--- config.mk ---
export PLATFORM = ihp-sg13g2
export DESIGN_NAME = div_result_bcd
export DESIGN_NICKNAME = d
export VERILOG_FILES = /design/src/rtl/div_result_bcd.sv
export SDC_FILE = /design/constraint.sdc
export NUM_CORES = 1
export LEC_CHECK = 0
export BUFFER_PORTS_ARGS = -buffer_cell sg13g2_buf_2
export CAP_MARGIN = 20
export CELL_PAD_IN_SITES_DETAIL_PLACEMENT = 0
export CELL_PAD_IN_SITES_GLOBAL_PLACEMENT = 1
export CORE_MARGIN = 20
export CORE_UTILIZATION = 47
export CTS_CLUSTER_DIAMETER = 100
export DETAILED_ROUTE_END_ITERATION = 8
export GPL_ROUTABILITY_DRIVEN = 1
export GPL_TIMING_DRIVEN = 0
export PLACE_DENSITY_LB_ADDON = 0.1
export SETUP_SLACK_MARGIN = 0.02
export SLEW_MARGIN = 20
export SYNTH_ARGS = -nofsm -noshare
export SYNTH_HDL_FRONTEND = slang
export SYNTH_SLANG_ARGS = --single-unit
--- constraint.sdc ---
create_clock -name clk -period 3.01 [get_ports clk]
set_input_delay 0.301 -clock clk [delete_from_list [all_inputs] [get_ports clk]]
set_output_delay 0.301 -clock clk [all_outputs]
set_load 0.02 [all_outputs]
--- src/rtl/div_result_bcd.sv ---
// Quotient/fraction to packed BCD converter with a shared double-dabble engine.
// Optional leading-zero blanking of the integer digits: DIV_BCD_LZ_BLANK_EN.
module div_result_bcd #(
  parameter int CONV_CYCLES = 16,
  parameter int FRAC_MAX    = 9999
) (
  input  logic        clk,
  input  logic        rst,
  input  logic        start,
  input  logic [15:0] q_in,
  input  logic [15:0] deci_in,
  input  logic        div_by_zero,
  output logic        busy,
  output logic        done,
  output logic [19:0] bcd_int,
  output logic [15:0] bcd_frac,
  output logic        err
);

  localparam logic [1:0] S_IDLE  = 2'd0;
  localparam logic [1:0] S_SHIFT = 2'd1;
  localparam logic [1:0] S_DONE  = 2'd2;

  logic [1:0]  state_q, state_d;
  logic [4:0]  cnt_q, cnt_d;
  logic [15:0] qbin_q, qbin_d;
  logic [15:0] fbin_q, fbin_d;
  logic [19:0] iacc_q, iacc_d;
  logic [15:0] facc_q, facc_d;
  logic        sat_q, sat_d;
  logic        dbz_q, dbz_d;
  logic        busy_q, busy_d;
  logic        done_q, done_d;
  logic        err_q, err_d;
  logic [19:0] bint_q, bint_d;
  logic [15:0] bfrac_q, bfrac_d;

  logic [19:0] iadj;
  logic [15:0] fadj;
  logic [19:0] ires;
  logic        frac_sat;

  function automatic logic [19:0] adj20(input logic [19:0] a);
    logic [19:0] r;
    r = a;
    for (int i = 0; i < 5; i++)
      if (a[4*i +: 4] >= 4'd5) r[4*i +: 4] = a[4*i +: 4] + 4'd3;
    return r;
  endfunction

  function automatic logic [15:0] adj16(input logic [15:0] a);
    logic [15:0] r;
    r = a;
    for (int i = 0; i < 4; i++)
      if (a[4*i +: 4] >= 4'd5) r[4*i +: 4] = a[4*i +: 4] + 4'd3;
    return r;
  endfunction

`ifdef DIV_BCD_LZ_BLANK_EN
  // Blank code 4'hF for leading zeros; the units digit always shows.
  function automatic logic [19:0] lz_blank(input logic [19:0] v);
    logic [19:0] r;
    logic        lead;
    r    = v;
    lead = 1'b1;
    for (int i = 4; i >= 1; i--) begin
      if (lead && v[4*i +: 4] == 4'd0) r[4*i +: 4] = 4'hF;
      else lead = 1'b0;
    end
    return r;
  endfunction
  assign ires = lz_blank(iacc_q);
`else
  assign ires = iacc_q;
`endif

  assign iadj     = adj20(iacc_q);
  assign fadj     = adj16(facc_q);
  assign frac_sat = deci_in > 16'(FRAC_MAX);

  always_comb begin
    state_d = state_q;
    cnt_d   = cnt_q;
    qbin_d  = qbin_q;
    fbin_d  = fbin_q;
    iacc_d  = iacc_q;
    facc_d  = facc_q;
    sat_d   = sat_q;
    dbz_d   = dbz_q;
    busy_d  = busy_q;
    done_d  = 1'b0;
    err_d   = err_q;
    bint_d  = bint_q;
    bfrac_d = bfrac_q;
    unique case (state_q)
      S_IDLE: begin
        if (start) begin
          state_d = S_SHIFT;
          cnt_d   = 5'd0;
          qbin_d  = q_in;
          fbin_d  = frac_sat ? 16'(FRAC_MAX) : deci_in;
          sat_d   = frac_sat;
          dbz_d   = div_by_zero;
          iacc_d  = 20'd0;
          facc_d  = 16'd0;
          busy_d  = 1'b1;
        end
      end
      S_SHIFT: begin
        {iacc_d, qbin_d} = {iadj, qbin_q} << 1;
        {facc_d, fbin_d} = {fadj, fbin_q} << 1;
        cnt_d = cnt_q + 5'd1;
        if (cnt_q == 5'(CONV_CYCLES - 1)) state_d = S_DONE;
      end
      S_DONE: begin
        state_d = S_IDLE;
        busy_d  = 1'b0;
        done_d  = 1'b1;
        err_d   = sat_q | dbz_q;
        bint_d  = dbz_q ? 20'd0 : ires;
        bfrac_d = dbz_q ? 16'd0 : facc_q;
      end
      default: state_d = S_IDLE;
    endcase
  end

  always_ff @(posedge clk or posedge rst) begin
    if (rst) begin
      state_q <= S_IDLE;
      cnt_q   <= 5'd0;
      qbin_q  <= 16'd0;
      fbin_q  <= 16'd0;
      iacc_q  <= 20'd0;
      facc_q  <= 16'd0;
      sat_q   <= 1'b0;
      dbz_q   <= 1'b0;
      busy_q  <= 1'b0;
      done_q  <= 1'b0;
      err_q   <= 1'b0;
      bint_q  <= 20'd0;
      bfrac_q <= 16'd0;
    end else begin
      state_q <= state_d;
      cnt_q   <= cnt_d;
      qbin_q  <= qbin_d;
      fbin_q  <= fbin_d;
      iacc_q  <= iacc_d;
      facc_q  <= facc_d;
      sat_q   <= sat_d;
      dbz_q   <= dbz_d;
      busy_q  <= busy_d;
      done_q  <= done_d;
      err_q   <= err_d;
      bint_q  <= bint_d;
      bfrac_q <= bfrac_d;
    end
  end

  assign busy     = busy_q;
  assign done     = done_q;
  assign err      = err_q;
  assign bcd_int  = bint_q;
  assign bcd_frac = bfrac_q;

endmodule

==> results of run 1 <==
[cell type report]
type | count | area (µm²) | share of cell area [%]
flip-flops and latches | 116 | 5680 | 44.8
multi-input cells | 375 | 3720 | 29.3
clock buffers | 49 | 1500 | 11.8
repair buffers | 122 | 1020 | 8.03
plain buffers | 53 | 484 | 3.82
inverters | 39 | 218 | 1.72
clock inverters | 12 | 65.3 | 0.515
[stage by stage]
step	setup slack, ps	instances	utilization, %	area, µm²
after CTS	1230	766	60.4	12700
final	1250	766	60.4	12700
after detailed placement	1240	705	52.9	11100
after floorplan	512	583	-	10100
after global placement	-293	657	51.3	10800
after global routing	1080	766	60.4	12700
[cell usage after synthesis (3+ instances only)]
| master | number | area [µm²] |
|---|---|---|
| buf_4 | 3 | 43.5 |
| a21oi_1 | 5 | 45.4 |
| mux2_1 | 35 | 635 |
| dfrbpq_1 | 116 | 5680 |
| xnor2_1 | 8 | 116 |
| a221oi_1 | 3 | 43.5 |
| nor3_1 | 16 | 145 |
| buf_1 | 31 | 225 |
| inv_1 | 38 | 207 |
| nand2b_1 | 44 | 399 |
| nand4_1 | 3 | 32.7 |
| nor2b_1 | 5 | 45.4 |
| buf_2 | 16 | 145 |
| o21ai_1 | 71 | 644 |
| nor2_1 | 46 | 334 |
| or2_1 | 9 | 81.6 |
| a21o_1 | 7 | 88.9 |
| nand2_1 | 61 | 443 |
| buf_8 | 3 | 70.8 |
| nand3_1 | 8 | 72.6 |
| a22oi_1 | 46 | 499 |
[worst min path at each step]
stage / to / slack (ps) / cells past startpoint / start
2_1_floorplan: state_q[1] / 260 / 1 / cnt_q[4]
4_1_cts: fbin_q[4] / 110 / 3 / deci_in[4]
3_3_place_gp: bcd_int[4] / 270 / 2 / bcd_int[4]
3_5_place_dp: bcd_frac[11] / 270 / 2 / bcd_frac[11]
5_1_grt: qbin_q[0] / 80 / 3 / q_in[0]
6_report: fbin_q[7] / 120 / 3 / deci_in[7]
[cell families (layout without fill, tap and decap cells)]
group	count (synthesis)	after routing	synth area share, %
buffers and inverters	92	275	6.95
AOI/OAI and AO/OA	132	132	13.1
DFF	116	116	56.2
muxes	35	35	6.28
xor gates and xnor gates	8	8	1.15
and+or+nand+nor	200	200	16.3
[tightest hold or removal path, cell delays in order]
cell,delay (ps)
buf_2,60
inv_1,30
o21ai_1,60
[state kept, by name (all words and copies together) (netlist names)]
register and flops:
bcd_int 20, iacc_q 20, bcd_frac 16, facc_q 16, fbin_q 16, qbin_q 16
cnt_q 5, state_q 2, busy 1, dbz_q 1, done 1, err 1
sat_q 1
[where the power goes]
group / internal, W / switching (W)
clock: 0.00158 / 0.000621
sequential: 0.00294 / 0.000216
combinational: 0.000922 / 0.00103
[per-layer routing]
| layer | vias up | share of wire, % | global-route usage, % |
|---|---|---|---|
| Metal3 | 47 | 45 | 13.0 |
| Metal2 | 2106 | 54 | 20.2 |
| Metal4 | 0 | 1.2 | 0 |
| Metal5 | - | 0 | 0 |
| Metal1 | 2417 | - | - |
==> metrics.md, run 1 <==
| Metric | Value |
|---|---|
| Initial core utilization | 48.1% |
| Die X | 187 µm |
| Clock skew | 15.8 ps |
| Cts hold-fix bufs | 0 |
| Synth unique cells | 28 |
| Yosys warns | 1 |
| Tap Cells | 0 |
| Bufs and invs on worst path | 7 |
| Worst-Margin Slew | 284 ps |
| Crit path capture | facc_q[7] |
| Max_cap viols | 0 |
| Max-fanout violation count | 1 |
| # IOs | 75 |
| CP Launch Point | state_q[0] |
| FF-to-FF Start | state_q[0] |
| Post-CTS setup buffer count | 0 |
| CTS resizes | 0 |
| Final Max Tran Viols | 0 |
| Port bufs | 74 |
| Final period util | 58.4% |
| Worst r2r dst | facc_q[7] |
| Commonest non-fill, non-tap cell in the layout | dfrbpq_1 |
| Status | complete, but fails checks |
| CTS tree | built |
| CP top delay family | buffers and inverters |
| Pwr dens | 576 nW/µm² |
| RSZ-0062 raised after global routing | false |
| Remaining DRCs | 0 |
| Cell mode on critical path | buf_1 |
| Height of the die | 187 µm |
| Syn Area/Cell | 17.3 µm² |
| Crit path depth | 10 |
| Filler Cell Count | 1,127 |
| Share of cells above drive strength 1 | 19.6% |
| DP HPWL | 15,000 µm |
| WS Path Type | reg -> reg |
| Violated checks | fanout limit |
| Final Net Count | 792 |
| Worst-Skew Late Latency | 370 ps |
| Post-Syn Nets | 619 |
| Ant. Diodes | 0 |
| Wire length on Metal4 | 235 µm |
| Wire length on Metal3 | 9050 µm |
| Post-Syn Area | 10,100 µm² |
| Synth Register Bits | 116 |
| Final WL | 20,200 µm |
| Sequential share of the synthesized area | 56.2% |
| Arrival time worst endpoint | 2000 ps |
| Metal2 WL | 10,900 µm |
| WL/cell | 26.4 µm |
| 1st-iter DRT viols | 191 |
| Total power | 0.00732 W |
| Clock root buffer | buf_8 |
| First-pass GRT wire length | 32,000 µm |
| First-pass iteration count of the detailed router | 4 |
| Top_reg_cell synth | dfrbpq_1 |
| Post-DRT Antenna Nets | 0 |
| Routability cong. | 0.511 |
| Worst vdd ir | 5390 µV |
| Via density | 5.97 |
| Crit-path max FO | 8 |
| Pin count of the biggest net entering global routing | 17 |
| DIE AREA | 34,800 µm² |
| Rows | 38 |
| Rel. slew slack | 88.7% |
| Worst min path class | in -> reg |
| R2R Setup Slk | 1250 ps |
| Critical Path Start Type | register |
| R2R depth | 10 |
| Crit end category | register |
| Hold WS | 120 ps |
| Gr usage total | 8.10% |
| Vias | 4,570 |
| Hold Fails Final Rpt | 0 |
| Num CTS Buffers | 49 |
| Max stage delay on crit path | 210 ps |
| CTS max path bufs | 3 |
| CP max stage cell | buf_1 |
| Clk slew on worst S/H paths | 20 ps |
| Layout area overhead | 25.6% |
| Most frequent cells in the layout | 116 x dfrbpq_1, 90 x buf_2, 79 x buf_1, 71 x o21ai_1, 61 x nand2_1 |
| CP cell instances | buf_8 -> buf_1 -> nor2b_1 -> buf_2 -> buf_8 -> buf_1 -> buf_4 -> buf_1 -> nand3_1 -> nand2_1 |
| Fmax | 569 MHz |
| Vias in the first global route | 4,804 |
| CTS H-tree lvls | 5 |
| Crit path time final | 1760 ps |
| Synth Instances | 583 |
| CORE AREA | 21,000 µm² |
| CP required | 3250 ps |
| Pleak | 607 nW |
| Clock tree sinks | 116 |
| Global route overflow | 0 |
| Final TNS setup | 0 ps |
| Initial antenna violation count | 0 |
| Finish-stage setup viols | 0 |
Power figures use the tool's default switching activity.
==> run 2, diff against run 1 <==
Clock period 3.01 ns to 1.8 ns, I/O delays scaled along.
==> metrics.md, run 2 (synthesis gave the netlist of run 1 again) <==
| Metric | Value |
|---|---|
| CORE AREA | 21,000 µm² |
| Rel. slew slack | 89.2% |
| First-pass iteration count of the detailed router | 4 |
| Clock tree sinks | 116 |
| Rows | 38 |
| Initial core utilization | 48.1% |
| CTS H-tree lvls | 5 |
| Clock skew | 10.1 ps |
| Sequential Power Share | 43.1% |
| Combinational share of power | 26.8% |
| Global route overflow | 0 |
| Vias in the first global route | 4,798 |
| Gr usage total | 8.03% |
| Hold Fails Final Rpt | 0 |
| Worst-Skew Late Latency | 370 ps |
| Pwr dens | 958 nW/µm² |
| First-pass GRT wire length | 31,800 µm |
| Post-layout util | 60.9% |
| DP HPWL | 14,900 µm |
| Layout area overhead | 26.7% |
| Final Max Tran Viols | 0 |
| Max-fanout violation count | 1 |
| DIE AREA | 34,800 µm² |
| CTS max path bufs | 3 |
| Worst-Margin Slew | 271 ps |
| WL/cell | 26.3 µm |
| Port bufs | 74 |
| Height of the die | 187 µm |
| Total power | 0.0123 W |
| Worst min path class | in -> reg |
| Arrival time worst endpoint | 1870 ps |
| Ant. Diodes | 0 |
| CP max stage cell | buf_1 |
| Share of cells above drive strength 1 | 20.2% |
| Post-DRT Antenna Nets | 0 |
| Pleak | 604 nW |
| Clk slew on worst S/H paths | 20 ps |
| RSZ-0062 raised after global routing | false |
| CP cell instances | buf_8 -> buf_1 -> nor2b_1 -> buf_2 -> buf_8 -> buf_2 -> buf_2 -> buf_1 -> a22oi_1 -> inv_1 |
| Power Internal | 0.00913 W |
| 1st-iter DRT viols | 197 |
| CP required | 2040 ps |
| Remaining DRCs | 0 |
| Num CTS Buffers | 49 |
| Status | complete, but fails checks |
| Initial antenna violation count | 0 |
| Via density | 5.99 |
| Routability cong. | 0.519 |
| Pin count of the biggest net entering global routing | 17 |
| Max_cap viols | 0 |
| Commonest non-fill, non-tap cell in the layout | dfrbpq_1 |
| Cell mode on critical path | buf_2 |
| WS Path Type | reg -> reg |
| Vias | 4,624 |
| Final WL | 20,300 µm |
| Crit-path max FO | 8 |
| Clock Power Share | 30.1% |
| Clock root buffer | buf_8 |
| Most frequent cells in the layout | 116 x dfrbpq_1, 95 x buf_2, 74 x buf_1, 71 x o21ai_1, 61 x nand2_1 |
| Crit end category | register |
| # IOs | 75 |
| CTS tree | built |
| Fmax | 615 MHz |
| Final Net Count | 798 |
| Die X | 187 µm |
| Critical Path Start Type | register |
| Switching share of power | 25.6% |
| Final period util | 90.3% |
| Sw power | 0.00314 W |
| Finish-stage setup viols | 0 |
| Crit path time final | 1630 ps |
| Tap Cells | 0 |
| Violated checks | fanout limit |
| Max stage delay on crit path | 210 ps |
| Worst vdd ir | 14,600 µV |
run 2: metrics by stage:
stage	worst slack [ps]	setup TNS, ps	hold slack [ps]	instances	instance area (µm²)
after floorplan	395	0	257	583	10100
after global placement	-73.6	-5440	270	657	10800
after global routing	42.5	0	3.30	772	12800
after detailed placement	22.8	0	275	705	11100
after CTS	22.1	0	0.384	771	12800
final	174	0	10.1	772	12800
run 2: routing by layer:
layer / GRT usage [%] / wire (µm)
Metal5: 0 / 13
Metal4: 0 / 239
Metal3: 12.8 / 9070
Metal2: 20.1 / 11000
run 2: worst max-delay path, delay by kind of cell, from the launching register on:
family,cells,cell delay [ps]
and+or+nand+nor,1,150
AOI/OAI and AO/OA,1,100
buffers and inverters,8,1050
DFF,1,200
run 2: cell type report:
cell class                 instances  area, µm²
fill                            1120       8220
sequential                       116       5680
multi-input combinational        375       3720
clock buffer                      49       1500
timing repair buffer             128       1130
buffer                            53        484
inverter                          39        220
clock inverter                    12       65.3
run 2: final timing paths:
kind                              start            to  slack, ps  cells past startpoint
min                          deci_in[2]     fbin_q[2]         10                      3
min in group asynchronous           rst  bcd_frac[15]        180                      3
max reg2reg                  state_q[0]    fbin_q[14]        170                     10
max                          state_q[0]    fbin_q[14]        170                     10
max in group asynchronous           rst     facc_q[0]       1030                      5
min reg2reg                bcd_frac[10]  bcd_frac[10]        280                      2
run 2: power groups by stage:
stage	logic, W	registers, W	clock network [W]
after floorplan	0.00228	0.00534	0
after global placement	0.00307	0.00530	0
after detailed placement	0.00327	0.00531	0
after CTS	0.00330	0.00529	0.00372
after global routing	0.00366	0.00537	0.00386
final	0.00329	0.00529	0.00370
run 2: what timing repair did:
action	in CTS	in global routing
gates resized for setup	0	5
setup buffers	0	0
hold buffers	5	1
setup endpoints to repair	0	34
hold endpoints to repair	5	1
==> run 3, diff against run 2 <==
Clock period 1.8 ns to 1.61 ns, I/O delays scaled along.
==> metrics.md, run 3 (synthesis gave the netlist of run 1 again) <==
| Metric | Value |
|---|---|
| Critical Path Start Type | register |
| Vias | 4,650 |
| Post-CTS setup buffer count | 0 |
| Rel. slew slack | 89.5% |
| Final Max Tran Viols | 0 |
| WL/cell | 26.4 µm |
| Fmax | 679 MHz |
| Ant. Diodes | 0 |
| Arrival time worst endpoint | 1720 ps |
| Final period util | 91.4% |
| Die X | 187 µm |
| Max-fanout violation count | 1 |
| Height of the die | 187 µm |
| Status | complete, but fails checks |
| Layout area overhead | 27.9% |
| Worst r2r dst | facc_q[7] |
| Placed inst area | 11,100 µm² |
| Clock skew | 9.64 ps |
| Crit end category | register |
| Tap Cells | 0 |
| Final Net Count | 804 |
| Remaining DRCs | 0 |
| R2R depth | 10 |
| DIE AREA | 34,800 µm² |
| Routability cong. | 0.519 |
| Post-layout util | 61.5% |
| Hold WS | 19.1 ps |
| CTS H-tree lvls | 5 |
| Worst vdd ir | 16,200 µV |
| Total power | 0.0138 W |
| Placement Setup Slack | -167 ps |
| Clock tree sinks | 116 |
| Crit path capture | facc_q[7] |
| CP required | 1850 ps |
| First-pass GRT wire length | 32,000 µm |
| Hold Fails Final Rpt | 0 |
| Post-route cell area | 12,900 µm² |
| Num CTS Buffers | 49 |
| Initial core utilization | 48.1% |
| Pin count of the biggest net entering global routing | 17 |
| 1st-iter DRT viols | 207 |
| CP Launch Point | state_q[0] |
| Wire length on Metal3 | 9130 µm |
| Post-DRT Antenna Nets | 0 |
| Share of cells above drive strength 1 | 21.1% |
| Crit-path max FO | 8 |
| Violated checks | fanout limit |
| Clock root buffer | buf_8 |
| Port bufs | 74 |
| Global route overflow | 0 |
| First-pass iteration count of the detailed router | 4 |
| Initial antenna violation count | 0 |
| Crit path time final | 1470 ps |
| CTS max path bufs | 3 |
| Max_cap viols | 0 |
| Final WL | 20,500 µm |
| # IOs | 75 |
| Setup ws final | 138 ps |
| Wire length on Metal4 | 402 µm |
| Worst min path class | in -> reg |
| Commonest non-fill, non-tap cell in the layout | dfrbpq_1 |
| Via density | 5.98 |
| R2R Setup Slk | 140 ps |
| CORE AREA | 21,000 µm² |
| Most frequent cells in the layout | 116 x dfrbpq_1, 100 x buf_2, 71 x o21ai_1, 67 x buf_1, 60 x nand2_1 |
| Vias in the first global route | 4,823 |
| FF-to-FF Start | state_q[0] |
| Pleak | 600 nW |
| Pwr dens | 1060 nW/µm² |
| Min-delay src | deci_in[12] |
| Rows | 38 |
| CTS tree | built |
| Gr usage total | 8.10% |
| Metal2 WL | 11,000 µm |
| RSZ-0062 raised after global routing | false |
| Worst-Skew Late Latency | 370 ps |
| WS Path Type | reg -> reg |
| Worst-Margin Slew | 264 ps |
| Clk slew on worst S/H paths | 20 ps |
| Finish-stage setup viols | 0 |
| DP HPWL | 14,900 µm |
==> run 3: cell types whose count changed in the layout (fill, tap and decap cells not counted), sizes merged <==
cell	delta
dlygate4sd3	+6
==> run 3: through the flow <==
step / setup TNS [ps] / cells
after global routing: 0 / 778
final: 0 / 778
after global placement: -25280 / 657
after CTS: 0 / 778
after floorplan: 0 / 583
after detailed placement: -3880 / 705
==> run 3: final cells by class <==
| class | instances | area [µm²] |
|---|---|---|
| timing repair buffer | 134 | 1240 |
| sequential | 116 | 5680 |
| buffer | 53 | 490 |
| multi-input combinational | 375 | 3720 |
| inverter | 39 | 220 |
| clock buffer | 49 | 1500 |
| fill | 1106 | 8100 |
| clock inverter | 12 | 65.3 |
==> run 3: worst max-delay path, stage by stage (launching register included) <==
cell      delay [ps]
dfrbpq_1         200
buf_8             90
buf_2            140
nor2b_1          130
buf_4            130
buf_8             80
buf_2            140
buf_4            140
buf_2            150
nand3_1          100
nand2_1           50
==> run 3: power by group <==
| group | switching, W | internal [W] |
|---|---|---|
| clock network | 0.00117 | 0.00296 |
| registers | 0.000407 | 0.00550 |
| logic | 0.00194 | 0.00178 |
==> run 3: repair_timing <==
| item | 4_1_cts | 5_1_grt |
|---|---|---|
| hold endpoints to repair | 12 | 0 |
| hold buffers | 12 | 0 |
| pin swaps | 0 | 0 |
| resized for setup | 8 | 7 |
| setup endpoints to repair | 51 | 60 |
==> run 3: metal layers <==
metal	GRT usage, %	share of wire, %	vias to the layer above
Metal5	0	0.024	-
Metal4	0	2.0	3
Metal3	12.7	45	80
Metal2	20.6	53	2139
Metal1	-	-	2428
==> run 3: how the worst min path moves through the flow <==
| stage | end | slack (ps) | depth (start not counted) |
|---|---|---|---|
| after floorplan | state_q[1] | 260 | 1 |
| after global placement | bcd_int[4] | 270 | 2 |
| after detailed placement | bcd_frac[10] | 270 | 2 |
| after CTS | fbin_q[12] | 10 | 3 |
| after global routing | fbin_q[12] | 20 | 3 |
| final | fbin_q[12] | 20 | 3 |
